This run uses the ASAP7 PDK with modified .lib files. The gates' delay, capacitance and power values were changed, so the results differ from those of the original ASAP7. The other PDK files (.lef, .gds, wire RC) are unchanged.

<file path="src/rtl/dot_product_accumulator.sv">
// Signed dot-product MAC: accumulates vec_len operand beats, then holds a shifted, saturated result until out_ready.
// Result is registered 1 clock after the last beat; in_ready is low while a result is held. Define DPA_BIAS_EN for a first-beat bias.
module dot_product_accumulator #(
   parameter int IN_WIDTH  = 8,
   parameter int ACC_WIDTH = 24,
   parameter int OUT_WIDTH = 16,
   parameter int LEN_WIDTH = 8,
   parameter int OUT_SHIFT = 0
) (
   input  logic                 clk,
   input  logic                 rst_n,
   input  logic [IN_WIDTH-1:0]  a_in,
   input  logic [IN_WIDTH-1:0]  w_in,
   input  logic [LEN_WIDTH-1:0] vec_len,
   input  logic [OUT_WIDTH-1:0] bias_in,
   input  logic                 in_valid,
   output logic                 in_ready,
   output logic [OUT_WIDTH-1:0] out_data,
   output logic                 out_valid,
   input  logic                 out_ready,
   output logic                 out_sat,
   output logic                 busy
);

   typedef enum logic [1:0] {IDLE, ACCUM, DONE} state_t;

   state_t                      state_q, state_d;
   logic signed [ACC_WIDTH-1:0] acc_q, acc_d;
   logic [LEN_WIDTH-1:0]        count_q, count_d;
   logic [LEN_WIDTH-1:0]        len_q, len_d;
   logic [OUT_WIDTH-1:0]        out_data_q, out_data_d;
   logic                        out_sat_q, out_sat_d;

   logic signed [2*IN_WIDTH-1:0]    prod;
   logic signed [ACC_WIDTH-1:0]     prod_ext;
   logic signed [ACC_WIDTH-1:0]     first_val;
   logic signed [ACC_WIDTH-1:0]     acc_sum;
   logic signed [ACC_WIDTH-1:0]     acc_shift;
   logic [ACC_WIDTH-OUT_WIDTH:0]    acc_hi;
   logic                            no_clip;
   logic                            last_beat;

   localparam logic [OUT_WIDTH-1:0] OUT_MAX = {1'b0, {(OUT_WIDTH-1){1'b1}}};
   localparam logic [OUT_WIDTH-1:0] OUT_MIN = {1'b1, {(OUT_WIDTH-1){1'b0}}};

   assign prod     = (2*IN_WIDTH)'($signed(a_in)) * (2*IN_WIDTH)'($signed(w_in));
   assign prod_ext = ACC_WIDTH'(prod);

`ifdef DPA_BIAS_EN
   assign first_val = prod_ext + ACC_WIDTH'($signed(bias_in));
`else
   logic unused_bias;
   assign unused_bias = ^bias_in;
   assign first_val   = prod_ext;
`endif

   assign acc_sum   = (state_q == IDLE) ? first_val : (acc_q + prod_ext);
   assign acc_shift = acc_sum >>> OUT_SHIFT;
   // In range iff every bit above the output sign bit matches it.
   assign acc_hi    = acc_shift[ACC_WIDTH-1:OUT_WIDTH-1];
   assign no_clip   = (&acc_hi) | ~(|acc_hi);

   always_comb begin
      state_d    = state_q;
      acc_d      = acc_q;
      count_d    = count_q;
      len_d      = len_q;
      out_data_d = out_data_q;
      out_sat_d  = out_sat_q;
      last_beat  = 1'b0;
      unique case (state_q)
         IDLE: begin
            if (in_valid) begin
               acc_d     = acc_sum;
               count_d   = LEN_WIDTH'(1);
               len_d     = vec_len;
               last_beat = (vec_len <= LEN_WIDTH'(1));
               state_d   = last_beat ? DONE : ACCUM;
            end
         end
         ACCUM: begin
            if (in_valid) begin
               acc_d     = acc_sum;
               count_d   = count_q + LEN_WIDTH'(1);
               last_beat = (count_d == len_q);
               if (last_beat) state_d = DONE;
            end
         end
         DONE: begin
            if (out_ready) state_d = IDLE;
         end
         default: state_d = IDLE;
      endcase
      if (last_beat) begin
         out_data_d = no_clip ? acc_shift[OUT_WIDTH-1:0]
                              : (acc_shift[ACC_WIDTH-1] ? OUT_MIN : OUT_MAX);
         out_sat_d  = ~no_clip;
      end
   end

   always_ff @(posedge clk or negedge rst_n) begin
      if (!rst_n) begin
         state_q    <= IDLE;
         acc_q      <= '0;
         count_q    <= '0;
         len_q      <= '0;
         out_data_q <= '0;
         out_sat_q  <= 1'b0;
      end else begin
         state_q    <= state_d;
         acc_q      <= acc_d;
         count_q    <= count_d;
         len_q      <= len_d;
         out_data_q <= out_data_d;
         out_sat_q  <= out_sat_d;
      end
   end

   assign in_ready  = (state_q != DONE);
   assign out_valid = (state_q == DONE);
   assign busy      = (state_q != IDLE);
   assign out_data  = out_data_q;
   assign out_sat   = out_sat_q;

endmodule

</file>
<file path="config.mk">
export PLATFORM = asap7
export DESIGN_NAME = dot_product_accumulator
export DESIGN_NICKNAME = d
export VERILOG_FILES = /design/src/rtl/dot_product_accumulator.sv
export SDC_FILE = /design/constraint.sdc
export NUM_CORES = 1
export LEC_CHECK = 0
export BUFFER_PORTS_ARGS = -buffer_cell BUFx2_ASAP7_75t_R
export CORE_AREA = 1 1 17.6 12.9
export CORNER = TC
export DETAILED_ROUTE_END_ITERATION = 7
export DIE_AREA = 0 0 18.6 13.9
export PLACE_DENSITY = 0.8
export SETUP_SLACK_MARGIN = 10.0
export SLEW_MARGIN = 10
export SYNTH_ARGS = -nofsm -noshare
export SYNTH_HDL_FRONTEND = slang
export SYNTH_SLANG_ARGS = --single-unit
export TC_NLDM_LIB_FILES = /design/modified/asap7sc7p5t_AO_RVT_TT_nldm_211120.lib /design/modified/asap7sc7p5t_INVBUF_RVT_TT_nldm_220122.lib /design/modified/asap7sc7p5t_OA_RVT_TT_nldm_211120.lib /design/modified/asap7sc7p5t_SIMPLE_RVT_TT_nldm_211120.lib /design/modified/asap7sc7p5t_SEQ_RVT_TT_nldm_220123.lib
</file>
<file path="constraint.sdc">
# times in ps, capacitances in fF
create_clock -name clk -period 2600 [get_ports clk]
set_input_delay 390 -clock clk [delete_from_list [all_inputs] [get_ports clk]]
set_output_delay 390 -clock clk [all_outputs]
set_load 5 [all_outputs]
</file>
<file path="asap7_excerpts/config.mk">
# From asap7/config.mk (excerpt)
# A value set with ?= is a default, which the design's own settings replace.
export DONT_USE_CELLS          = *x1p*_ASAP7* *xp*_ASAP7*
export DONT_USE_CELLS          += SDF* ICG*
export IO_PLACER_H             ?= M4
export IO_PLACER_V             ?= M5
export PLACE_DENSITY ?= 0.60
export MIN_ROUTING_LAYER       ?= M2
export MIN_CLK_ROUTING_LAYER   ?= M4
export MAX_ROUTING_LAYER       ?= M7
</file>
<file path="asap7_excerpts/tech.lef">
# From asap7/lef/asap7_tech_1x_201209.lef (excerpt)
LAYER M1
  TYPE ROUTING ;
  DIRECTION VERTICAL ;
  PITCH 0.036 ;
  WIDTH 0.018 ;
END M1
LAYER M2
  TYPE ROUTING ;
  DIRECTION HORIZONTAL ;
  WIDTH 0.018 ;
  PITCH 0.045 0.036 ;
END M2
LAYER M3
  TYPE ROUTING ;
  DIRECTION VERTICAL ;
  PITCH 0.036 ;
  WIDTH 0.018 ;
END M3
LAYER M4
  TYPE ROUTING ;
  DIRECTION HORIZONTAL ;
  PITCH 0.048 ;
  WIDTH 0.024 ;
END M4
LAYER M5
  TYPE ROUTING ;
  DIRECTION VERTICAL ;
  PITCH 0.048 ;
  WIDTH 0.024 ;
END M5
LAYER M6
  TYPE ROUTING ;
  DIRECTION HORIZONTAL ;
  PITCH 0.064 ;
  WIDTH 0.032 ;
END M6
LAYER M7
  TYPE ROUTING ;
  DIRECTION VERTICAL ;
  PITCH 0.064 ;
  WIDTH 0.032 ;
  TYPE ROUTING ;
  DIRECTION VERTICAL ;
END M7
# From asap7/lef/asap7sc7p5t_28_R_1x_220121a.lef (excerpt)
SITE asap7sc7p5t
  CLASS CORE ;
  SIZE 0.054 BY 0.270 ;
END asap7sc7p5t
</file>
<file path="asap7_excerpts/setRC.tcl">
# From asap7/setRC.tcl (excerpt)
# kohm/um and fF/um, for estimates until the routed wires are extracted.
set_layer_rc -layer M2 -resistance 4.62311E-02 -capacitance 1.84542E-01
set_layer_rc -layer M3 -resistance 3.63251E-02 -capacitance 1.53955E-01
set_layer_rc -layer M4 -resistance 2.03083E-02 -capacitance 1.89434E-01
set_layer_rc -layer M5 -resistance 1.93005E-02 -capacitance 1.71593E-01
set_layer_rc -layer M6 -resistance 1.18619E-02 -capacitance 1.76146E-01
set_layer_rc -layer M7 -resistance 1.25311E-02 -capacitance 1.47030E-01
set_wire_rc -signal -resistance 3.23151E-02 -capacitance 1.73323E-01
set_wire_rc -clock -resistance 5.13971E-02 -capacitance 1.44549E-01
</file>
<file path="asap7_excerpts/modified/cells.lib">
/* modified .lib (not the original values) */
/* Excerpt of the modified library that the flow read. It holds, for a selection of cell families,
   the type with the most total area after synthesis of run 1. It also covers part of the worst
   setup path after synthesis of run 1. Delay tables are given for some arcs of that path, cut to
   the rows and columns near its slews and loads. Where several tables fit an arc's edges, the
   slowest sets its delay; tables that set no delay on this path are left out. Further tables are
   examples, with their first few index points only. All files have the units and conditions of the
   first. Other cells, attributes and tables are omitted. */
/* /design/modified/asap7sc7p5t_AO_RVT_TT_nldm_211120.lib (modified) */
library (asap7sc7p5t_AO_RVT_TT_nldm_211120) {
  delay_model : table_lookup;
  capacitive_load_unit (1,ff);
  leakage_power_unit : "1pW";
  time_unit : "1ps";
  voltage_unit : "1V";
  nom_voltage : 0.7;
  lu_table_template (delay_template_7x7_x1) {
    variable_1 : input_net_transition;
    variable_2 : total_output_net_capacitance;
  }
  cell (AO21x1_ASAP7_75t_R) {
    area : 0.08748;
    leakage_power () {
      value : 258.439;
    }
    pin (Y) {
      direction : output;
      function : "(A1 * A2) + (B)";
      max_capacitance : 46.08;
    }
    pin (A1) {
      direction : input;
      capacitance : 0.633868;
      rise_capacitance : 0.633868;
      fall_capacitance : 0.624126;
    }
    pin (A2) {
      direction : input;
      capacitance : 0.649823;
      rise_capacitance : 0.649823;
      fall_capacitance : 0.649355;
    }
    pin (B) {
      direction : input;
      capacitance : 0.65064;
      rise_capacitance : 0.643541;
      fall_capacitance : 0.65064;
    }
  }
  cell (AOI211x1_ASAP7_75t_R) {
    area : 0.17496;
    pin (Y) {
      direction : output;
      function : "(!A1 * !B * !C) + (!A2 * !B * !C)";
      max_capacitance : 46.08;
      timing () {
        related_pin : "B";
        timing_sense : negative_unate;
        timing_type : combinational;
        when : "(!A1 * A2 * !C)";
        cell_fall (delay_template_7x7_x1) {
          index_1 ("10, 20, 40");
          index_2 ("0.72, 1.44, 2.88");
          values ( \
            "12.535, 15.6048, 21.5936", \
            "16.4522, 19.9705, 25.9832", \
            "22.0563, 26.8391, 34.5442" \
          );
        }
      }
    }
    pin (A1) {
      direction : input;
      capacitance : 0.936341;
      rise_capacitance : 0.927232;
      fall_capacitance : 0.936341;
    }
    pin (A2) {
      direction : input;
      capacitance : 1.03177;
      rise_capacitance : 1.01377;
      fall_capacitance : 1.03177;
    }
    pin (B) {
      direction : input;
      capacitance : 1.00397;
      rise_capacitance : 0.988338;
      fall_capacitance : 1.00397;
    }
    pin (C) {
      direction : input;
      capacitance : 1.09918;
      rise_capacitance : 1.09918;
      fall_capacitance : 1.0984;
    }
  }
}
/* /design/modified/asap7sc7p5t_INVBUF_RVT_TT_nldm_220122.lib (modified) */
library (asap7sc7p5t_INVBUF_RVT_TT_nldm_211120) {
  lu_table_template (delay_template_7x7_x1) {
    variable_1 : input_net_transition;
    variable_2 : total_output_net_capacitance;
  }
  cell (BUFx12f_ASAP7_75t_R) {
    area : 0.26244;
    pin (Y) {
      direction : output;
      function : "A";
      max_capacitance : 368.64;
      timing () {
        related_pin : "A";
        timing_sense : positive_unate;
        timing_type : combinational;
        cell_fall (delay_template_7x7_x1) {
          index_1 ("40, 80");
          index_2 ("5.76, 11.52, 23.04, 46.08");
          values ( \
            "42.4868, 46.2383, 52.4572, 63.3308", \
            "55.0675, 59.1254, 65.6239, 76.7998" \
          );
        }
      }
    }
    pin (A) {
      direction : input;
      capacitance : 3.13946;
      rise_capacitance : 3.13946;
      fall_capacitance : 3.13749;
    }
  }
  cell (BUFx2_ASAP7_75t_R) {
    area : 0.0729;
    leakage_power () {
      value : 177.354;
    }
    pin (Y) {
      direction : output;
      function : "A";
      max_capacitance : 92.16;
    }
    pin (A) {
      direction : input;
      capacitance : 0.715934;
      rise_capacitance : 0.715934;
      fall_capacitance : 0.715868;
    }
  }
  cell (INVx1_ASAP7_75t_R) {
    area : 0.04374;
    leakage_power () {
      value : 96.6901;
    }
    pin (Y) {
      direction : output;
      function : "!A";
      max_capacitance : 46.08;
      timing () {
        related_pin : "A";
        timing_sense : negative_unate;
        timing_type : combinational;
        cell_fall (delay_template_7x7_x1) {
          index_1 ("10, 20, 40, 80");
          index_2 ("1.44, 2.88");
          values ( \
            "9.04204, 13.2048", \
            "11.9031, 16.3775", \
            "15.8621, 21.879", \
            "21.1089, 29.545" \
          );
        }
      }
    }
    pin (A) {
      direction : input;
      capacitance : 0.638526;
      rise_capacitance : 0.638526;
      fall_capacitance : 0.638236;
    }
  }
}
/* /design/modified/asap7sc7p5t_OA_RVT_TT_nldm_211120.lib (modified) */
library (asap7sc7p5t_OA_RVT_TT_nldm_211120) {
  lu_table_template (delay_template_7x7_x1) {
    variable_1 : input_net_transition;
    variable_2 : total_output_net_capacitance;
  }
  cell (OA21x2_ASAP7_75t_R) {
    area : 0.10206;
    leakage_power () {
      value : 385.874;
    }
    pin (Y) {
      direction : output;
      function : "(A1 * B) + (A2 * B)";
      max_capacitance : 92.16;
    }
    pin (A1) {
      direction : input;
      capacitance : 0.582418;
      rise_capacitance : 0.574502;
      fall_capacitance : 0.582418;
    }
    pin (A2) {
      direction : input;
      capacitance : 0.614136;
      rise_capacitance : 0.61312;
      fall_capacitance : 0.614136;
    }
    pin (B) {
      direction : input;
      capacitance : 0.601287;
      rise_capacitance : 0.601287;
      fall_capacitance : 0.593367;
    }
  }
  cell (OA31x2_ASAP7_75t_R) {
    area : 0.2187;
    pin (Y) {
      direction : output;
      function : "(A1 * B1) + (A2 * B1) + (A3 * B1)";
      max_capacitance : 92.16;
      timing () {
        related_pin : "A3";
        timing_sense : positive_unate;
        timing_type : combinational;
        cell_rise (delay_template_7x7_x1) {
          index_1 ("20, 40");
          index_2 ("1.44, 2.88");
          values ( \
            "45.564, 51.5817", \
            "54.5031, 60.5774" \
          );
        }
      }
    }
    pin (A1) {
      direction : input;
      capacitance : 0.925844;
      rise_capacitance : 0.908841;
      fall_capacitance : 0.925844;
    }
    pin (A2) {
      direction : input;
      capacitance : 0.930633;
      rise_capacitance : 0.915333;
      fall_capacitance : 0.930633;
    }
    pin (A3) {
      direction : input;
      capacitance : 1.11682;
      rise_capacitance : 1.11682;
      fall_capacitance : 1.11528;
    }
    pin (B1) {
      direction : input;
      capacitance : 0.52689;
      rise_capacitance : 0.52689;
      fall_capacitance : 0.518751;
    }
  }
}
/* /design/modified/asap7sc7p5t_SIMPLE_RVT_TT_nldm_211120.lib (modified) */
library (asap7sc7p5t_SIMPLE_RVT_TT_nldm_211120) {
  lu_table_template (delay_template_7x7_x1) {
    variable_1 : input_net_transition;
    variable_2 : total_output_net_capacitance;
  }
  power_lut_template (power_template_7x7_x1) {
    variable_1 : input_transition_time;
    variable_2 : total_output_net_capacitance;
  }
  cell (AND2x2_ASAP7_75t_R) {
    area : 0.08748;
    leakage_power () {
      value : 191.726;
    }
    pin (Y) {
      direction : output;
      function : "(A * B)";
      max_capacitance : 92.16;
    }
    pin (A) {
      direction : input;
      capacitance : 0.526825;
      rise_capacitance : 0.526825;
      fall_capacitance : 0.512412;
    }
    pin (B) {
      direction : input;
      capacitance : 0.573691;
      rise_capacitance : 0.573367;
      fall_capacitance : 0.573691;
    }
  }
  cell (AND3x1_ASAP7_75t_R) {
    area : 0.08748;
    pin (Y) {
      direction : output;
      function : "(A * B * C)";
      max_capacitance : 46.08;
      timing () {
        related_pin : "C";
        timing_sense : positive_unate;
        timing_type : combinational;
        cell_rise (delay_template_7x7_x1) {
          index_1 ("20, 40, 80");
          index_2 ("0.72, 1.44");
          values ( \
            "34.3673, 39.2942", \
            "38.1978, 43.2456", \
            "44.0645, 49.2182" \
          );
        }
      }
    }
    pin (A) {
      direction : input;
      capacitance : 0.642833;
      rise_capacitance : 0.642121;
      fall_capacitance : 0.642833;
    }
    pin (B) {
      direction : input;
      capacitance : 0.602786;
      rise_capacitance : 0.602786;
      fall_capacitance : 0.5898;
    }
    pin (C) {
      direction : input;
      capacitance : 0.601996;
      rise_capacitance : 0.601996;
      fall_capacitance : 0.587812;
    }
  }
  cell (FAx1_ASAP7_75t_R) {
    area : 0.20412;
    leakage_power () {
      value : 303.43;
    }
    pin (CON) {
      direction : output;
      function : "(!A * !B) + (!A * !CI) + (!B * !CI)";
      max_capacitance : 46.08;
      internal_power () {
        related_pin : "CI";
        when : "(!A * B)";
        rise_power (power_template_7x7_x1) {
          index_1 ("5, 10, 20");
          index_2 ("0.72, 1.44");
          values ( \
            "0.206446, 0.207247", \
            "0.204986, 0.205691", \
            "0.20053, 0.20267" \
          );
        }
      }
    }
    pin (SN) {
      direction : output;
      function : "(A * B * !CI) + (A * !B * CI) + (!A * B * CI) + (!A * !B * !CI)";
      max_capacitance : 46.08;
      timing () {
        related_pin : "CON";
        timing_sense : negative_unate;
        timing_type : combinational_rise;
        when : "(!A * !B * CI)";
        cell_rise (delay_template_7x7_x1) {
          index_1 ("40, 80");
          index_2 ("0.72, 1.44");
          values ( \
            "22.8055, 28.6665", \
            "30.1089, 38.3321" \
          );
        }
      }
    }
    pin (A) {
      direction : input;
      capacitance : 1.79042;
      rise_capacitance : 1.78682;
      fall_capacitance : 1.79042;
    }
    pin (B) {
      direction : input;
      capacitance : 1.95678;
      rise_capacitance : 1.95594;
      fall_capacitance : 1.95678;
    }
    pin (CI) {
      direction : input;
      capacitance : 1.46457;
      rise_capacitance : 1.46245;
      fall_capacitance : 1.46457;
    }
  }
  cell (NAND2x1_ASAP7_75t_R) {
    area : 0.08748;
    leakage_power () {
      value : 208.929;
    }
    pin (Y) {
      direction : output;
      function : "(!A) + (!B)";
      max_capacitance : 46.08;
      timing () {
        related_pin : "A";
        timing_sense : negative_unate;
        timing_type : combinational;
        cell_rise (delay_template_7x7_x1) {
          index_1 ("5, 10");
          index_2 ("0.72, 1.44");
          values ( \
            "11.5186, 14.8088", \
            "13.4227, 16.8209" \
          );
        }
      }
    }
    pin (A) {
      direction : input;
      capacitance : 0.881263;
      rise_capacitance : 0.881263;
      fall_capacitance : 0.849034;
    }
    pin (B) {
      direction : input;
      capacitance : 0.881395;
      rise_capacitance : 0.88007;
      fall_capacitance : 0.881395;
    }
  }
  cell (NOR2x1_ASAP7_75t_R) {
    area : 0.08748;
    leakage_power () {
      value : 101.758;
    }
    pin (Y) {
      direction : output;
      function : "(!A * !B)";
      max_capacitance : 46.08;
    }
    pin (A) {
      direction : input;
      capacitance : 1.14155;
      rise_capacitance : 1.09867;
      fall_capacitance : 1.14155;
    }
    pin (B) {
      direction : input;
      capacitance : 1.15959;
      rise_capacitance : 1.15959;
      fall_capacitance : 1.15677;
    }
  }
  cell (NOR2x2_ASAP7_75t_R) {
    area : 0.1458;
    pin (Y) {
      direction : output;
      function : "(!A * !B)";
      max_capacitance : 92.16;
      timing () {
        related_pin : "A";
        timing_sense : negative_unate;
        timing_type : combinational;
        cell_rise (delay_template_7x7_x1) {
          index_1 ("10, 20, 40, 80");
          index_2 ("1.44, 2.88");
          values ( \
            "15.7419, 19.9313", \
            "19.1654, 23.8447", \
            "23.7347, 29.3518", \
            "29.6186, 37.0524" \
          );
        }
      }
    }
    pin (A) {
      direction : input;
      capacitance : 2.2011;
      rise_capacitance : 2.12341;
      fall_capacitance : 2.2011;
    }
    pin (B) {
      direction : input;
      capacitance : 2.33795;
      rise_capacitance : 2.33795;
      fall_capacitance : 2.32961;
    }
  }
  cell (OR3x1_ASAP7_75t_R) {
    area : 0.08748;
    leakage_power () {
      value : 135.338;
    }
    pin (Y) {
      direction : output;
      function : "(A) + (B) + (C)";
      max_capacitance : 46.08;
      timing () {
        related_pin : "C";
        timing_sense : positive_unate;
        timing_type : combinational;
        cell_rise (delay_template_7x7_x1) {
          index_1 ("40, 80");
          index_2 ("0.72, 1.44");
          values ( \
            "30.2656, 34.2874", \
            "37.9904, 42.0646" \
          );
        }
      }
    }
    pin (A) {
      direction : input;
      capacitance : 0.692066;
      rise_capacitance : 0.692066;
      fall_capacitance : 0.689612;
    }
    pin (B) {
      direction : input;
      capacitance : 0.647083;
      rise_capacitance : 0.633839;
      fall_capacitance : 0.647083;
    }
    pin (C) {
      direction : input;
      capacitance : 0.647417;
      rise_capacitance : 0.632938;
      fall_capacitance : 0.647417;
    }
  }
  cell (TIEHIx1_ASAP7_75t_R) {
    area : 0.04374;
    leakage_power () {
      value : 1.03466;
    }
    pin (H) {
      direction : output;
      function : "1";
    }
  }
  cell (XNOR2x2_ASAP7_75t_R) {
    area : 0.16038;
    leakage_power () {
      value : 298.037;
    }
    pin (Y) {
      direction : output;
      function : "(A * B) + (!A * !B)";
      max_capacitance : 92.16;
      internal_power () {
        related_pin : "B";
        when : "!A";
        rise_power (power_template_7x7_x1) {
          index_1 ("5, 10");
          index_2 ("1.44, 2.88, 5.76");
          values ( \
            "0.656186, 0.666689, 0.67701", \
            "0.650881, 0.660948, 0.670891" \
          );
        }
      }
    }
    pin (A) {
      direction : input;
      capacitance : 1.2839;
      rise_capacitance : 1.27828;
      fall_capacitance : 1.2839;
    }
    pin (B) {
      direction : input;
      capacitance : 1.24126;
      rise_capacitance : 1.24126;
      fall_capacitance : 1.10322;
    }
  }
  cell (XOR2x2_ASAP7_75t_R) {
    area : 0.16038;
    pin (Y) {
      direction : output;
      function : "(A * !B) + (!A * B)";
      max_capacitance : 92.16;
      timing () {
        related_pin : "A";
        timing_sense : negative_unate;
        timing_type : combinational;
        when : "B";
        cell_rise (delay_template_7x7_x1) {
          index_1 ("40, 80, 160");
          index_2 ("1.44, 2.88, 5.76");
          values ( \
            "43.0802, 46.9581, 53.6036", \
            "50.7111, 54.5688, 61.2022", \
            "61.6914, 65.5648, 72.2143" \
          );
        }
      }
    }
    pin (A) {
      direction : input;
      capacitance : 1.2155;
      rise_capacitance : 1.10767;
      fall_capacitance : 1.2155;
    }
    pin (B) {
      direction : input;
      capacitance : 1.28308;
      rise_capacitance : 1.28308;
      fall_capacitance : 1.27292;
    }
  }
}
/* /design/modified/asap7sc7p5t_SEQ_RVT_TT_nldm_220123.lib (modified) */
library (asap7sc7p5t_SEQ_RVT_TT_nldm_220123) {
  lu_table_template (delay_template_7x7) {
    variable_1 : input_net_transition;
    variable_2 : total_output_net_capacitance;
  }
  power_lut_template (passive_power_template_7x1) {
    variable_1 : input_transition_time;
  }
  cell (DFFASRHQNx1_ASAP7_75t_R) {
    area : 0.37908;
    leakage_power () {
      value : 346.266;
    }
    pin (QN) {
      direction : output;
      function : "IQN";
      max_capacitance : 46.08;
      timing () {
        related_pin : "CLK";
        timing_sense : non_unate;
        timing_type : rising_edge;
        cell_rise (delay_template_7x7) {
          index_1 ("5, 10, 20");
          index_2 ("0.72, 1.44");
          values ( \
            "61.0303, 67.2024", \
            "63.0827, 69.2528", \
            "67.0757, 73.2663" \
          );
        }
      }
    }
    pin (CLK) {
      direction : input;
      capacitance : 0.564737;
      rise_capacitance : 0.564737;
      fall_capacitance : 0.562537;
      internal_power () {
        when : "(!D * !RESETN * !SETN * !QN)";
        rise_power (passive_power_template_7x1) {
          index_1 ("5, 10, 20");
          values ( \
            "0.357799, 0.353905, 0.347366" \
          );
        }
      }
    }
    pin (D) {
      direction : input;
      capacitance : 0.685248;
      rise_capacitance : 0.685248;
      fall_capacitance : 0.681681;
    }
    pin (RESETN) {
      direction : input;
      capacitance : 0.902544;
      rise_capacitance : 0.902544;
      fall_capacitance : 0.899535;
    }
    pin (SETN) {
      direction : input;
      capacitance : 1.31693;
      rise_capacitance : 1.31423;
      fall_capacitance : 1.31693;
    }
    ff (IQN,IQNN) {
      clear : "!SETN";
      clocked_on : "CLK";
      next_state : "!D";
      preset : "!RESETN";
    }
  }
}
</file>
Results with the modified .lib:
Word-level counts from Yosys, hierarchy flattened
Cells that the tools add are included.
{"block": "classes", "n_addsub": 2, "n_mul": 1, "n_lt_le_gt_ge": 1, "n_eq_ne": 8, "mux": 15, "bitwise_logic": 3, "n_reduce_logical": 10}
{"op": "16-bit two-way mux", "count": 2}
{"op": "24-bit by 16-bit adder with 24-bit output", "count": 1}
{"op": "24-bit two-way mux", "count": 1}
{"op": "8-bit by 8-bit multiplier with 16-bit output", "count": 1}
{"op": "8-bit two-way mux", "count": 2}
{"op": "8-bit one-hot mux with 2 select lines", "count": 1}
{"op": "2-bit two-way mux", "count": 5}
{"op": "9-bit AND reduction", "count": 1}
{"op": "9-bit OR reduction", "count": 1}
{"op": "8-bit by 1-bit adder with 8-bit output (second input constant)", "count": 1}
{"op": "8-bit equality test", "count": 1}
{"op": "8-bit by 1-bit <= comparator with 1-bit output (second input constant)", "count": 1}
{"op": "2-bit inequality test (second input constant)", "count": 4}
{"op": "2-bit one-hot mux with 3 select lines", "count": 1}
{"op": "2-bit AND reduction", "count": 2}
{"op": "4-bit AND reduction", "count": 1}
{"op": "2-bit nonzero test", "count": 2}
{"op": "3-bit AND reduction", "count": 1}
{"op": "2-bit by 1-bit equality test with 1-bit output (second input constant)", "count": 1}
{"op": "2-bit equality test (second input constant)", "count": 1}
{"op": "2-bit logical NOT", "count": 1}
{"op": "1-bit two-way mux", "count": 2}
{"op": "2-bit by 1-bit inequality test with 1-bit output (second input constant)", "count": 1}
{"op": "1-bit NOT", "count": 2}
{"op": "3 further kinds", "count": 3}
{"block": "totals", "regBits": 59}

Depth between registers and ports, before layout
Gate-level depths: netlist of run 1.
{"block": "logic_depth", "ltp_word": 7, "ltp_mapped": 28, "ltp_nobuf": 25}

Worst setup path after synthesis of run 1
No wires, ideal clock.
{"block": "synth_timing", "kind": "input to register", "startpoint": "input a_in[0]", "endpoint": "register out_data_q[6], in the netlist out_data[6]", "setup_ps": 31.7, "arrival_ps": 1566.6, "slack_ps": 1001.7, "cell_stages": 27, "n_path_buf": 4, "cell_sequence": "BUFx2 AND2x2 FAx1 INVx1 FAx1 XOR2x2 FAx1 INVx1 FAx1 INVx1 FAx1 OA22x2 AOI221x1 AO21x1 NAND2x1 AND3x1 BUFx2 OR3x1 OA21x2 BUFx3 OA211x2 AOI211x1 OR5x1 OA31x2 BUFx12f NOR2x2 OA31x2"}
{"block": "synth_between", "elab_chain_cells": 7}
{"item": "from (decl)", "line_no": "12", "rtl": "input logic [IN_WIDTH-1:0] a_in,"}
{"item": "8-bit by 8-bit multiplier with 16-bit output (*)", "line_no": "46", "rtl": "assign prod = (2*IN_WIDTH)'($signed(a_in)) * (2*IN_WIDTH)'($signed(w_in));"}
{"item": "24-bit by 16-bit adder with 24-bit output", "line_no": "57", "rtl": "assign acc_sum = (state_q == IDLE) ? first_val : (acc_q + prod_ext);"}
{"item": "24-bit two-way mux (*)", "line_no": "57"}
{"item": "9-bit OR reduction", "line_no": "61", "rtl": "assign no_clip = (&acc_hi) | ~(|acc_hi);"}
{"item": "1-bit NOT", "line_no": "61"}
{"item": "1-bit OR", "line_no": "61"}
{"item": "16-bit two-way mux (*)", "line_no": "95", "rtl": "out_data_d = no_clip ? acc_shift[OUT_WIDTH-1:0]"}
{"item": "to (signal assigned)", "line_no": "114", "rtl": "out_data_q <= out_data_d;"}
{"item": "to (decl)", "line_no": "31", "rtl": "logic [OUT_WIDTH-1:0] out_data_q, out_data_d;"}
Every way passes the cells marked *; elsewhere a longest branch is shown, timed or not.
A chain may end at the register's enable or synchronous reset.

Worst setup path in the final report of run 1
{"block": "layout_timing", "startpoint": "input w_in[2]", "endpoint": "register out_data_q[5], in the netlist out_data[5]"}
{"block": "layout_between", "elab_chain_cells": 7}
{"item": "from (decl)", "line_no": "13", "rtl": "input logic [IN_WIDTH-1:0] w_in,"}
{"item": "8-bit by 8-bit multiplier with 16-bit output (*)", "line_no": "46"}
{"item": "24-bit by 16-bit adder with 24-bit output", "line_no": "57"}
{"item": "24-bit two-way mux (*)", "line_no": "57"}
{"item": "9-bit OR reduction", "line_no": "61"}
{"item": "1-bit NOT", "line_no": "61"}
{"item": "1-bit OR", "line_no": "61"}
{"item": "16-bit two-way mux (*)", "line_no": "95"}
Marked as above.

Cells and area after synthesis of run 1, for the excerpt's cell types
{"lib_cell": "DFFASRHQNx1", "count": 59, "area_um2": 22.366}
{"lib_cell": "FAx1", "count": 53, "area_um2": 10.818}
{"lib_cell": "XNOR2x2", "count": 56, "area_um2": 8.981}
{"lib_cell": "AND2x2", "count": 92, "area_um2": 8.048}
{"lib_cell": "NAND2x1", "count": 68, "area_um2": 5.949}
{"lib_cell": "INVx1", "count": 135, "area_um2": 5.905}
{"lib_cell": "AO21x1", "count": 62, "area_um2": 5.424}
{"lib_cell": "NOR2x1", "count": 41, "area_um2": 3.587}
{"lib_cell": "OA21x2", "count": 33, "area_um2": 3.368}
{"lib_cell": "XOR2x2", "count": 21, "area_um2": 3.368}
{"lib_cell": "OA31x2", "count": 14, "area_um2": 3.062}
{"lib_cell": "BUFx2", "count": 38, "area_um2": 2.770}
{"lib_cell": "AND3x1", "count": 28, "area_um2": 2.449}
{"lib_cell": "OR3x1", "count": 24, "area_um2": 2.100}
{"lib_cell": "AOI211x1", "count": 6, "area_um2": 1.050}
{"lib_cell": "NOR2x2", "count": 6, "area_um2": 0.875}
{"lib_cell": "BUFx12f", "count": 1, "area_um2": 0.262}
{"lib_cell": "TIEHIx1", "count": 1, "area_um2": 0.044}
{"lib_cell": "other types (26)", "count": 187, "area_um2": 23.474}
{"lib_cell": "total", "count": 925, "area_um2": 113.899}

Slew, load and delay along the worst setup path after synthesis of run 1
No wires, ideal clock.
{"block": "synth_path_start", "kind": "input to register", "input_arrival_ps": 390.0}
{"lib_cell": "BUFx2", "pins": "A->Y", "edge_in_out": "fall->fall", "in_slew_ps": 0.0, "fanout": 10, "output_load_fF": 7.11, "arc_delay_ps": 42.1, "out_arrival_ps": 432.1}
{"lib_cell": "AND2x2", "pins": "B->Y", "edge_in_out": "fall->fall", "in_slew_ps": 43.2, "fanout": 1, "output_load_fF": 1.96, "arc_delay_ps": 43.2, "out_arrival_ps": 475.3}
{"lib_cell": "FAx1", "pins": "B->CON", "edge_in_out": "fall->rise", "in_slew_ps": 16.6, "fanout": 1, "output_load_fF": 0.64, "arc_delay_ps": 24.6, "out_arrival_ps": 499.9}
{"lib_cell": "INVx1", "pins": "A->Y", "edge_in_out": "rise->fall", "in_slew_ps": 35.4, "fanout": 1, "output_load_fF": 1.96, "arc_delay_ps": 17.0, "out_arrival_ps": 516.9}
{"lib_cell": "FAx1", "pins": "B->SN", "edge_in_out": "fall->fall", "in_slew_ps": 19.0, "fanout": 2, "output_load_fF": 2.36, "arc_delay_ps": 75.6, "out_arrival_ps": 592.5}
{"lib_cell": "XOR2x2", "pins": "A->Y", "edge_in_out": "fall->rise", "in_slew_ps": 58.3, "fanout": 1, "output_load_fF": 1.96, "arc_delay_ps": 48.0, "out_arrival_ps": 640.5}
{"lib_cell": "FAx1", "pins": "B->CON", "edge_in_out": "rise->fall", "in_slew_ps": 16.4, "fanout": 3, "output_load_fF": 2.17, "arc_delay_ps": 29.2, "out_arrival_ps": 669.7}
{"lib_cell": "FAx1", "pins": "CON->SN", "edge_in_out": "fall->rise", "in_slew_ps": 45.7, "fanout": 1, "output_load_fF": 0.64, "arc_delay_ps": 23.1, "out_arrival_ps": 692.8}
{"lib_cell": "INVx1", "pins": "A->Y", "edge_in_out": "rise->fall", "in_slew_ps": 41.3, "fanout": 1, "output_load_fF": 1.79, "arc_delay_ps": 17.5, "out_arrival_ps": 710.4}
{"lib_cell": "FAx1", "pins": "A->CON", "edge_in_out": "fall->rise", "in_slew_ps": 19.3, "fanout": 4, "output_load_fF": 2.83, "arc_delay_ps": 42.5, "out_arrival_ps": 752.9}
{"lib_cell": "INVx1", "pins": "A->Y", "edge_in_out": "rise->fall", "in_slew_ps": 74.6, "fanout": 1, "output_load_fF": 1.46, "arc_delay_ps": 20.5, "out_arrival_ps": 773.4}
{"lib_cell": "FAx1", "pins": "CI->CON", "edge_in_out": "fall->rise", "in_slew_ps": 23.2, "fanout": 5, "output_load_fF": 4.70, "arc_delay_ps": 58.6, "out_arrival_ps": 832.0}
{"lib_cell": "[... 4 more ...]"}
{"lib_cell": "AND3x1", "pins": "C->Y", "edge_in_out": "rise->rise", "in_slew_ps": 39.5, "fanout": 1, "output_load_fF": 0.72, "arc_delay_ps": 38.1, "out_arrival_ps": 1059.8}
{"lib_cell": "BUFx2", "pins": "A->Y", "edge_in_out": "rise->rise", "in_slew_ps": 17.9, "fanout": 10, "output_load_fF": 7.66, "arc_delay_ps": 53.4, "out_arrival_ps": 1113.2}
{"lib_cell": "OR3x1", "pins": "C->Y", "edge_in_out": "rise->rise", "in_slew_ps": 57.2, "fanout": 1, "output_load_fF": 0.60, "arc_delay_ps": 32.9, "out_arrival_ps": 1146.2}
{"lib_cell": "OA21x2", "pins": "B->Y", "edge_in_out": "rise->rise", "in_slew_ps": 13.5, "fanout": 1, "output_load_fF": 0.84, "arc_delay_ps": 34.4, "out_arrival_ps": 1180.6}
{"lib_cell": "BUFx3", "pins": "A->Y", "edge_in_out": "rise->rise", "in_slew_ps": 15.8, "fanout": 10, "output_load_fF": 9.03, "arc_delay_ps": 46.3, "out_arrival_ps": 1226.9}
{"lib_cell": "OA211x2", "pins": "A1->Y", "edge_in_out": "rise->rise", "in_slew_ps": 46.9, "fanout": 1, "output_load_fF": 0.99, "arc_delay_ps": 56.4, "out_arrival_ps": 1283.3}
{"lib_cell": "AOI211x1", "pins": "B->Y", "edge_in_out": "rise->fall", "in_slew_ps": 21.4, "fanout": 2, "output_load_fF": 1.69, "arc_delay_ps": 21.5, "out_arrival_ps": 1304.8}
{"lib_cell": "OR5x1", "pins": "E->Y", "edge_in_out": "fall->fall", "in_slew_ps": 47.1, "fanout": 2, "output_load_fF": 1.62, "arc_delay_ps": 74.2, "out_arrival_ps": 1379.0}
{"lib_cell": "OA31x2", "pins": "A1->Y", "edge_in_out": "fall->fall", "in_slew_ps": 29.4, "fanout": 6, "output_load_fF": 8.85, "arc_delay_ps": 68.3, "out_arrival_ps": 1447.2}
{"lib_cell": "BUFx12f", "pins": "A->Y", "edge_in_out": "fall->fall", "in_slew_ps": 57.7, "fanout": 10, "output_load_fF": 17.66, "arc_delay_ps": 55.3, "out_arrival_ps": 1502.6}
{"lib_cell": "NOR2x2", "pins": "A->Y", "edge_in_out": "fall->rise", "in_slew_ps": 27.2, "fanout": 1, "output_load_fF": 1.12, "arc_delay_ps": 19.7, "out_arrival_ps": 1522.2}
{"lib_cell": "OA31x2", "pins": "A3->Y", "edge_in_out": "rise->rise", "in_slew_ps": 24.3, "fanout": 1, "output_load_fF": 0.69, "arc_delay_ps": 44.3, "out_arrival_ps": 1566.6}
{"block": "synth_path_end", "arrival_ps": 1566.6, "required_ps": 2568.3, "slack_ps": 1001.7}

Results with the modified .lib:
==> results of run 1 <==
## logic make-up (layout without fill, tap and decap cells)
kind of cell / count (synthesis) / in the layout
AND/OR/NAND/NOR: 331 / 331
AO/OA/AOI/OAI: 208 / 208
buffers and inverters: 183 / 200
XOR/XNOR: 78 / 78
adder cells (fa/ha/maj): 65 / 65
flip-flops: 59 / 59
other: 1 / 59
## area by class of cell
class                   instances  area (sq um)
clock buffers                  13          1.71
clock inverters                 2         0.204
fillers                      1028          71.5
inverters                     135          5.90
multi-input cells             682          81.4
flip-flops and latches         59          22.4
well taps                      86          2.51
tie cells                      59          2.58
repair buffers                 50          3.70
## flip-flops by register name (all words and copies together) (netlist names)
| signal | cells |
|---|---|
| state_q | 2 |
| count_q | 8 |
| len_q | 8 |
| acc_q | 24 |
| out_sat | 1 |
| out_data | 16 |
## per-stage QoR
| step | cell area, sq um | hold slack, ps | utilization [%] |
|---|---|---|---|
| 2_1_floorplan | 116 | 71.1 | - |
| 3_3_place_gp | 118 | 73.6 | 61.7 |
| 6_report | 120 | 73.0 | 62.7 |
| 5_1_grt | 120 | 76.3 | 62.7 |
| 4_1_cts | 120 | 73.1 | 62.7 |
| 3_5_place_dp | 118 | 74.8 | 61.7 |
## critical path, stage by stage
cell,delay [ps]
BUFx2,53
AND2x2,52
FAx1,61
INVx1,17
FAx1,47
INVx1,20
FAx1,44
INVx1,18
FAx1,190
OA22x2,98
AOI221x1,52
AO21x1,69
AND2x2,48
OR3x1,125
OAI21x1,84
NOR2x1,50
OA211x2,79
AOI211x1,34
OR5x1,52
OA31x2,131
NOR2x1,59
OA31x2,54
## worst paths after layout
kind / startpoint / to / cells past startpoint / slack (ps)
worst min register to register: out_data[15] / out_data[15] / 1 / 73
worst min-delay path: out_data[15] / out_data[15] / 1 / 73
worst max-delay path: w_in[2] / out_data[5] / 22 / 857
min in group asynchronous: rst_n / out_data[15] / 1 / 304
max in group asynchronous: rst_n / len_q[6] / 2 / 2126
worst max register to register: acc_q[0] / out_data[5] / 23 / 1420
## metal layers
layer | vias up | GRT usage [%] | share of wire, %
M1 | 3042 | - | -
M2 | 4564 | 25.7 | 39
M5 | 0 | 1.98 | 2.4
M3 | 521 | 18.8 | 48
M6 | 0 | 0 | 0
M7 | - | 0 | 0
M4 | 50 | 1.50 | 11
## placed cells by master, fill, tap and decap left out, types with 3 or more instances in the layout
master	count
AND4x1	21
NOR3x1	3
BUFx2	46
FAx1	53
AOI211x1	6
TIEHIx1	59
NOR2x2	6
OA211x2	12
NAND3x1	9
AO211x2	3
MAJx2	12
AO21x1	61
BUFx4	9
XNOR2x2	56
OA22x2	5
AO31x2	5
AO221x1	7
XOR2x2	21
OA21x2	33
OA31x2	14
BUFx10	3
NAND2x1	68
NOR2x1	41
OR4x1	15
OR2x2	16
AOI22x1	3
OAI21x1	19
OR3x1	24
BUFx3	4
AO33x2	3
AND3x1	28
AOI21x1	19
INVx1	135
OAI22x1	6
AO32x1	8
DFFASRHQNx1	59
OR5x1	5
AND2x2	92
==> flow_summary_export.csv, run 1 <==
group,metric,value,unit
logic_synthesis,syn_area,114,sq um
route,vias,8177,
placement,gp_congestion,0.562,
logic_synthesis,synth_xor_area_share,11.0,%
logic_synthesis,yosys.area_share.simple,27.2,%
clock_tree,clk_latency,109,ps
final_layout,drive_above_1_share,34.6,%
floorplan,io_pins,64,
sta,clock.fmax,574,MHz
clock_tree,ctsHoldBuffers,0,
worst_setup_path,end_kind,"flip-flop",
worst_setup_path,critPathArrivalTime,1843,ps
sta,finClkSkew,8.91,ps
clock_tree,cts_resized,0,
grt,grt_use_total,9.82,%
final_layout,final_nets,1093,
clock_tree,cts_tree,"done",
logic_synthesis,synth_comb_area_leader,"simple AND/OR/NAND/NOR gates",
logic_synthesis,synth-compound-area-share,22.4,%
final_layout,diodes,0,
final_layout,syn_to_final_growth,5.66,%
route,drtIter0Drc,217,
sta,rsz0062_at_grt,"no",
route,ant_nets,0,
worst_setup_path,crit_type,"in -> reg",
grt,grt_pass1_vias,7412,
sta,report.final.slew_viol_count,0,
logic_synthesis,ys_seq_area_share,19.6,%
sta,worst_slack,857,ps
clock_tree,cts_buffers,9,
route,first_pass_iters,3,
sta,worstMarginPinSlew,279,ps
final_layout,fin_cells,1086,
floorplan,core_area,192,sq um
route,wl_m2,790,um
logic_synthesis,syn_area_per_cell,0.123,sq um
placement,hpwl,1590,um
grt,grt_first_pass_wirelength,3430,um
clock_tree,clk_pin_slew,35,ps
route,drc,0,
grt,grt_remaining_overflow,0,
worst_setup_path,crit_path_max_fanout,22,
route,wl_m3,974,um
clock_tree,cts.sink_count,59,
sta,period_share,67.0,%
logic_synthesis,synth.most_common_cell,"INVx1",
floorplan,fp.dieH,13.9,um
floorplan,rows,43,
logic_synthesis,yosys_warnings,1,
flow_run,drv_cap,0,
logic_synthesis,postSynthRegisterBits,59,
clock_tree,cts_setup_buffers,0,
logic_synthesis,synthTopCellsByCount,"INVx1, AND2x2, NAND2x1, AO21x1, DFFASRHQNx1",
sta,setup-tns-final,0,ps
floorplan,die_x,18.6,um
route,wl_per_cell,1.87,um
logic_synthesis,ys_types,44,
route,vias_per_cell,7.53,
sta,max-slew-margin-rel,12.7,%
logic_synthesis,yosysTopAreaCell,"DFFASRHQNx1",
worst_hold_path,hp-class,"reg -> reg",
floorplan,initial_core_util,59.4,%
status,status,"finished, final reports clean",
logic_synthesis,synth_top_area_share,19.6,%
placement,placed_cells,1071,
logic_synthesis,async_reset_ff_share,100,%
logic_synthesis,netlist_top_cells_area,"DFFASRHQNx1, FAx1, XNOR2x2",
floorplan,die_area,259,sq um
placement,dp_slack,755,ps
route,wl,2030,um
clock_tree,root_buffer,"BUFx4",
logic_synthesis,synthAdderAreaFrac,10.9,%
worst_setup_path,startpoint_type,"input port",
worst_setup_path,crit_required,2700,ps
route,m4_length,221,um
logic_synthesis,synthCells,925,
sta,setup_violations,0,
sta,hold_violations,0,
clock_tree,ctsHtreeMaxLevel,3,
placement,numPortBuffers,47,
logic_synthesis,ys.flop_type,"DFFASRHQNx1",
sta,min_period,1743,ps
grt,grt_max_degree,32,
clock_tree,clockBufferDepth,2,
Power of run 1 is not shown: default switching activity piles up to over one toggle a cycle in this logic, so the estimate is an artifact.
==> run 2, diff against run 1 <==
- CORE_AREA: 1 1 17.6 12.9 -> 1 1 18.2 13.3
- DIE_AREA: 0 0 18.6 13.9 -> 0 0 19.2 14.3
- PLACE_DENSITY: 0.8 -> 0.79
- clock period: 2600 -> 1600 ps (I/O delays scaled with it)
Results with the modified .lib:
==> run 2 against run 1 <==
Flip-flop and latch count did not move. Register-to-register slack got worse by 990 ps. Cell area rose by 0.84%. Wire length rose by 0.79%. Non-clock buffer count rose by 12. Sequential share of layout area fell by 0.15 points. Global-route usage fell by 0.52 points. Highest routed layer unchanged.
==> flow_summary_export.csv, run 2 (synthesis results as in run 1) <==
group,metric,value,unit
clock_tree,cts_resized,0,
grt,grt_pass1_vias,7497,
clock_tree,clk_latency,106,ps
final_layout,final_cell_area,121,sq um
grt,grt_first_pass_wirelength,3440,um
final_layout,layout_common_cells,"INVx1, AND2x2, NAND2x1, AO21x1",
sta,report.final.slew_viol_count,0,
worst_setup_path,r2r_cells,23,
route,wl_per_cell,1.86,um
route,ant_nets,0,
sta,hold_violations,0,
placement,hpwl,1610,um
final_layout,diodes,0,
grt,grt_remaining_overflow,0,
floorplan,die_area,275,sq um
floorplan,rows,45,
clock_tree,clk_pin_slew,31,ps
final_layout,final_common_cell,"INVx1",
route,wl,2050,um
floorplan,io_pins,64,
worst_setup_path,startpoint_type,"input port",
clock_tree,ctsHtreeMaxLevel,3,
clock_tree,clockBufferDepth,2,
sta,period_share,94.8,%
placement,gp_congestion,0.562,
placement,placed_area,119,sq um
route,drtIter0Drc,223,
clock_tree,cts_setup_buffers,0,
sta,min_period,1516,ps
floorplan,fp.dieH,14.3,um
route,first_pass_iters,6,
clock_tree,root_buffer,"BUFx4",
sta,max-slew-margin-rel,28.3,%
final_layout,regMostFlops,"acc_q",
route,wl_m2,795,um
route,m4_length,222,um
route,vias_per_cell,7.40,
final_layout,largest_reg_flops,24,
grt,grt_max_degree,39,
worst_setup_path,end_kind,"flip-flop",
floorplan,core_area,209,sq um
sta,rsz0062_at_grt,"no",
clock_tree,cts_buffers,9,
route,vias,8155,
floorplan,initial_core_util,54.6,%
final_layout,drive_above_1_share,35.2,%
worst_setup_path,critPathArrivalTime,1613,ps
sta,setup-tns-final,0,ps
flow_run,drv_cap,0,
clock_tree,ctsHoldBuffers,0,
final_layout,syn_to_final_growth,6.54,%
worst_setup_path,crit_path_max_fanout,15,
worst_setup_path,crit_required,1696,ps
final_layout,final_nets,1105,
grt,grt_use_total,9.29,%
floorplan,die_x,19.2,um
sta,clock.fmax,659,MHz
clock_tree,cts.sink_count,59,
clock_tree,cts_tree,"done",
route,wl_m3,981,um
sta,setup_violations,0,
worst_setup_path,crit_type,"in -> reg",
route,drc,0,
status,status,"finished, final reports clean",
worst_hold_path,holdPathStages,1,
sta,finClkSkew,7.19,ps
worst_hold_path,hp-class,"reg -> reg",
sta,worstMarginPinSlew,229,ps
placement,numPortBuffers,47,
## run 2: cell types whose count changed in the layout (fill, tap and decap cells not counted), sizes merged
cell and change:
BUF +12
## run 2: final timing paths
kind	startpoint	end	slack, ps
min in group asynchronous	rst_n	acc_q[15]	148
min	out_data[15]	out_data[15]	73
max	w_in[3]	out_data[1]	84
min reg2reg	out_data[15]	out_data[15]	73
max reg2reg	acc_q[0]	out_data[1]	435
max in group asynchronous	rst_n	count_q[7]	1279
## run 2: cell type report
type,count,area [sq um]
clock buffer,13,1.71
clock inverter,2,0.0875
fill,1118,87.3
inverter,135,5.90
multi-input combinational,682,81.4
sequential,59,22.4
tap,90,2.62
tie,59,2.58
timing repair buffer,62,4.71
## run 2: through the flow
step / std cells / utilization, % / worst slack, ps / hold WS [ps]
2_1_floorplan: 983 / - / 152 / 71.1
3_3_place_gp: 1084 / 57.2 / -19.9 / 73.8
3_5_place_dp: 1084 / 57.2 / -30.7 / 74.8
4_1_cts: 1099 / 58.1 / 77.3 / 73.6
5_1_grt: 1102 / 58.2 / 38.8 / 75.5
6_report: 1102 / 58.2 / 83.6 / 73.0
## run 2: routing by layer
layer,up-vias,track usage [%],share of wire [%]
M1,3066,-,-
M7,-,0,0
M4,53,1.57,11
M3,476,17.5,48
M2,4560,24.3,39
M5,0,1.98,2.5
M6,0,0,0
## run 2: critical path: stages
cell and delay [ps]:
BUFx2 52, AND2x2 52, FAx1 59, INVx1 16, FAx1 42, INVx1 17, FAx1 41, INVx1 18
FAx1 131, BUFx2 63, BUFx2 47, OA22x2 47, AOI221x1 51, AO21x1 57, AND2x2 44, OR4x1 32
AND5x1 60, OAI21x1 81, OA211x2 103, AOI211x1 36, OR5x1 52, OA31x2 131, NOR2x1 61, OA31x2 55
Power of run 2 is left out for the same reason.
==> run 3, diff against run 2 <==
- CORE_AREA: 1 1 18.2 13.3 -> 1 1 20.2 14.7
- DIE_AREA: 0 0 19.2 14.3 -> 0 0 21.2 15.7
- PLACE_DENSITY: 0.79 -> 0.66
Results with the modified .lib:
==> run 3 against run 2 <==
Via count shrank 1.7%. Die area grew 21%. Core utilization shrank 11 points. Flip-flop and latch count is the same. Non-clock buffer count shrank 2. Highest routed layer unchanged. Critical path type unchanged. Register-to-register slack gained 19 ps. Wire length grew 3.1%.
==> flow_summary_export.csv, run 3 (synthesis results as in run 1) <==
group,metric,value,unit
floorplan,fp.dieH,15.7,um
final_layout,final_common_cell,"INVx1",
clock_tree,cts_setup_buffers,0,
worst_setup_path,crit_type,"in -> reg",
worst_setup_path,startpoint_type,"input port",
route,drtIter0Drc,240,
final_layout,largest_reg_flops,24,
floorplan,initial_core_util,44.0,%
worst_setup_path,crit_required,1681,ps
placement,placed_area,120,sq um
route,first_pass_iters,6,
final_layout,fillers,1352,
worst_setup_path,end_kind,"flip-flop",
final_layout,regMostFlops,"acc_q",
placement,hpwl,1670,um
final_layout,layout_common_cells,"INVx1, AND2x2, NAND2x1, AO21x1",
floorplan,io_pins,64,
route,ant_nets,0,
clock_tree,clk_pin_slew,34,ps
final_layout,syn_to_final_growth,7.08,%
placement,gp_congestion,0.564,
clock_tree,cts_tree,"done",
worst_setup_path,reg2reg_to,"out_data[2]",
sta,report.final.slew_viol_count,0,
final_layout,final_nets,1103,
final_layout,diodes,0,
final_layout,final_cell_area,122,sq um
worst_setup_path,endpoint,"out_data[2]",
sta,hold_violations,0,
clock_tree,cts.sink_count,59,
worst_setup_path,worstSetupStartpoint,"w_in[3]",
sta,setup_violations,0,
sta,period_share,93.7,%
clock_tree,clockBufferDepth,2,
sta,min_period,1500,ps
grt,grt_use_total,7.78,%
clock_tree,cts_resized,0,
final_layout,drive_above_1_share,35.3,%
worst_setup_path,r2r_slack,454,ps
route,drc,0,
sta,max-slew-margin-rel,29.8,%
floorplan,rows,50,
worst_hold_path,hp-class,"reg -> reg",
grt,grt_first_pass_wirelength,3480,um
clock_tree,root_buffer,"BUFx4",
sta,worstMarginPinSlew,225,ps
clock_tree,cts_buffers,9,
sta,rsz0062_at_grt,"no",
sta,finClkSkew,7.67,ps
grt,grt_pass1_vias,7327,
flow_run,drv_cap,0,
route,wl_per_cell,1.90,um
clock_tree,ctsHoldBuffers,0,
grt,grt_remaining_overflow,0,
floorplan,die_area,333,sq um
grt,grt_max_degree,34,
worst_setup_path,r2r_start,"acc_q[0]",
placement,numPortBuffers,47,
route,vias,8014,
sta,setup-tns-final,0,ps
sta,clock.fmax,667,MHz
floorplan,core_area,259,sq um
worst_setup_path,critPathArrivalTime,1581,ps
status,status,"finished, final reports clean",
route,wl,2110,um
clock_tree,clk_latency,108,ps
worst_setup_path,r2r_cells,23,
floorplan,die_x,21.2,um
route,vias_per_cell,7.21,
clock_tree,ctsHtreeMaxLevel,3,
worst_setup_path,crit_path_max_fanout,15,
-- run 3: worst max-delay path, cell delays in order --
cell and delay (ps):
BUFx2 51, AND2x2 55, XOR2x2 38, XNOR2x2 40, NOR2x1 23, FAx1 47, INVx1 19, FAx1 126
INVx1 29, FAx1 95, INVx1 22, FAx1 46, FAx1 40, INVx1 23, AO211x2 38, AO33x2 43
AO21x1 32, AOI211x1 37, OAI21x1 113, OA211x2 88, AOI211x1 25, OR5x1 81, OA31x2 110, NOR2x1 44
OA31x2 55
-- run 3: per-layer routing --
layer / wire, um / up-vias / global-route usage [%]
M4: 177 / 50 / 1.32
M7: 0 / - / 0
M6: 0 / 0 / 0
M1: - / 3063 / -
M5: 50 / 0 / 1.50
M2: 905 / 4480 / 20.7
M3: 980 / 421 / 14.4
-- run 3: worst min-delay path by stage --
stage	startpoint	endpoint	cells after the start
after detailed placement	out_data[15]	out_data[15]	1
after CTS	out_data[15]	out_data[15]	1
after global placement	out_data[15]	out_data[15]	1
after floorplan	out_data[15]	out_data[15]	1
final	out_data[15]	out_data[15]	1
after global routing	out_data[15]	out_data[15]	1
-- run 3: layout make-up --
| type | count | area (sq um) | area share (%) |
|---|---|---|---|
| multi-input cells | 682 | 81.4 | 66.7 |
| flip-flops and latches | 59 | 22.4 | 18.3 |
| inverters | 135 | 5.90 | 4.84 |
| repair buffers | 60 | 4.64 | 3.80 |
| well taps | 100 | 2.92 | 2.39 |
| tie cells | 59 | 2.58 | 2.12 |
| clock buffers | 15 | 2.08 | 1.71 |
| clock inverters | 1 | 0.102 | 0.0837 |
-- run 3: through the flow --
step | hold slack [ps] | utilization, % | instances | setup WS, ps
floorplan | 71.1 | - | 983 | 152
global placement | 76.9 | 46.3 | 1095 | -0.304
detailed placement | 74.5 | 46.3 | 1095 | -7.80
CTS | 72.8 | 47.1 | 1111 | 106
global route | 74.1 | 47.1 | 1111 | 52.7
finish | 72.3 | 47.1 | 1111 | 100
Power of run 3 is left out for the same reason.
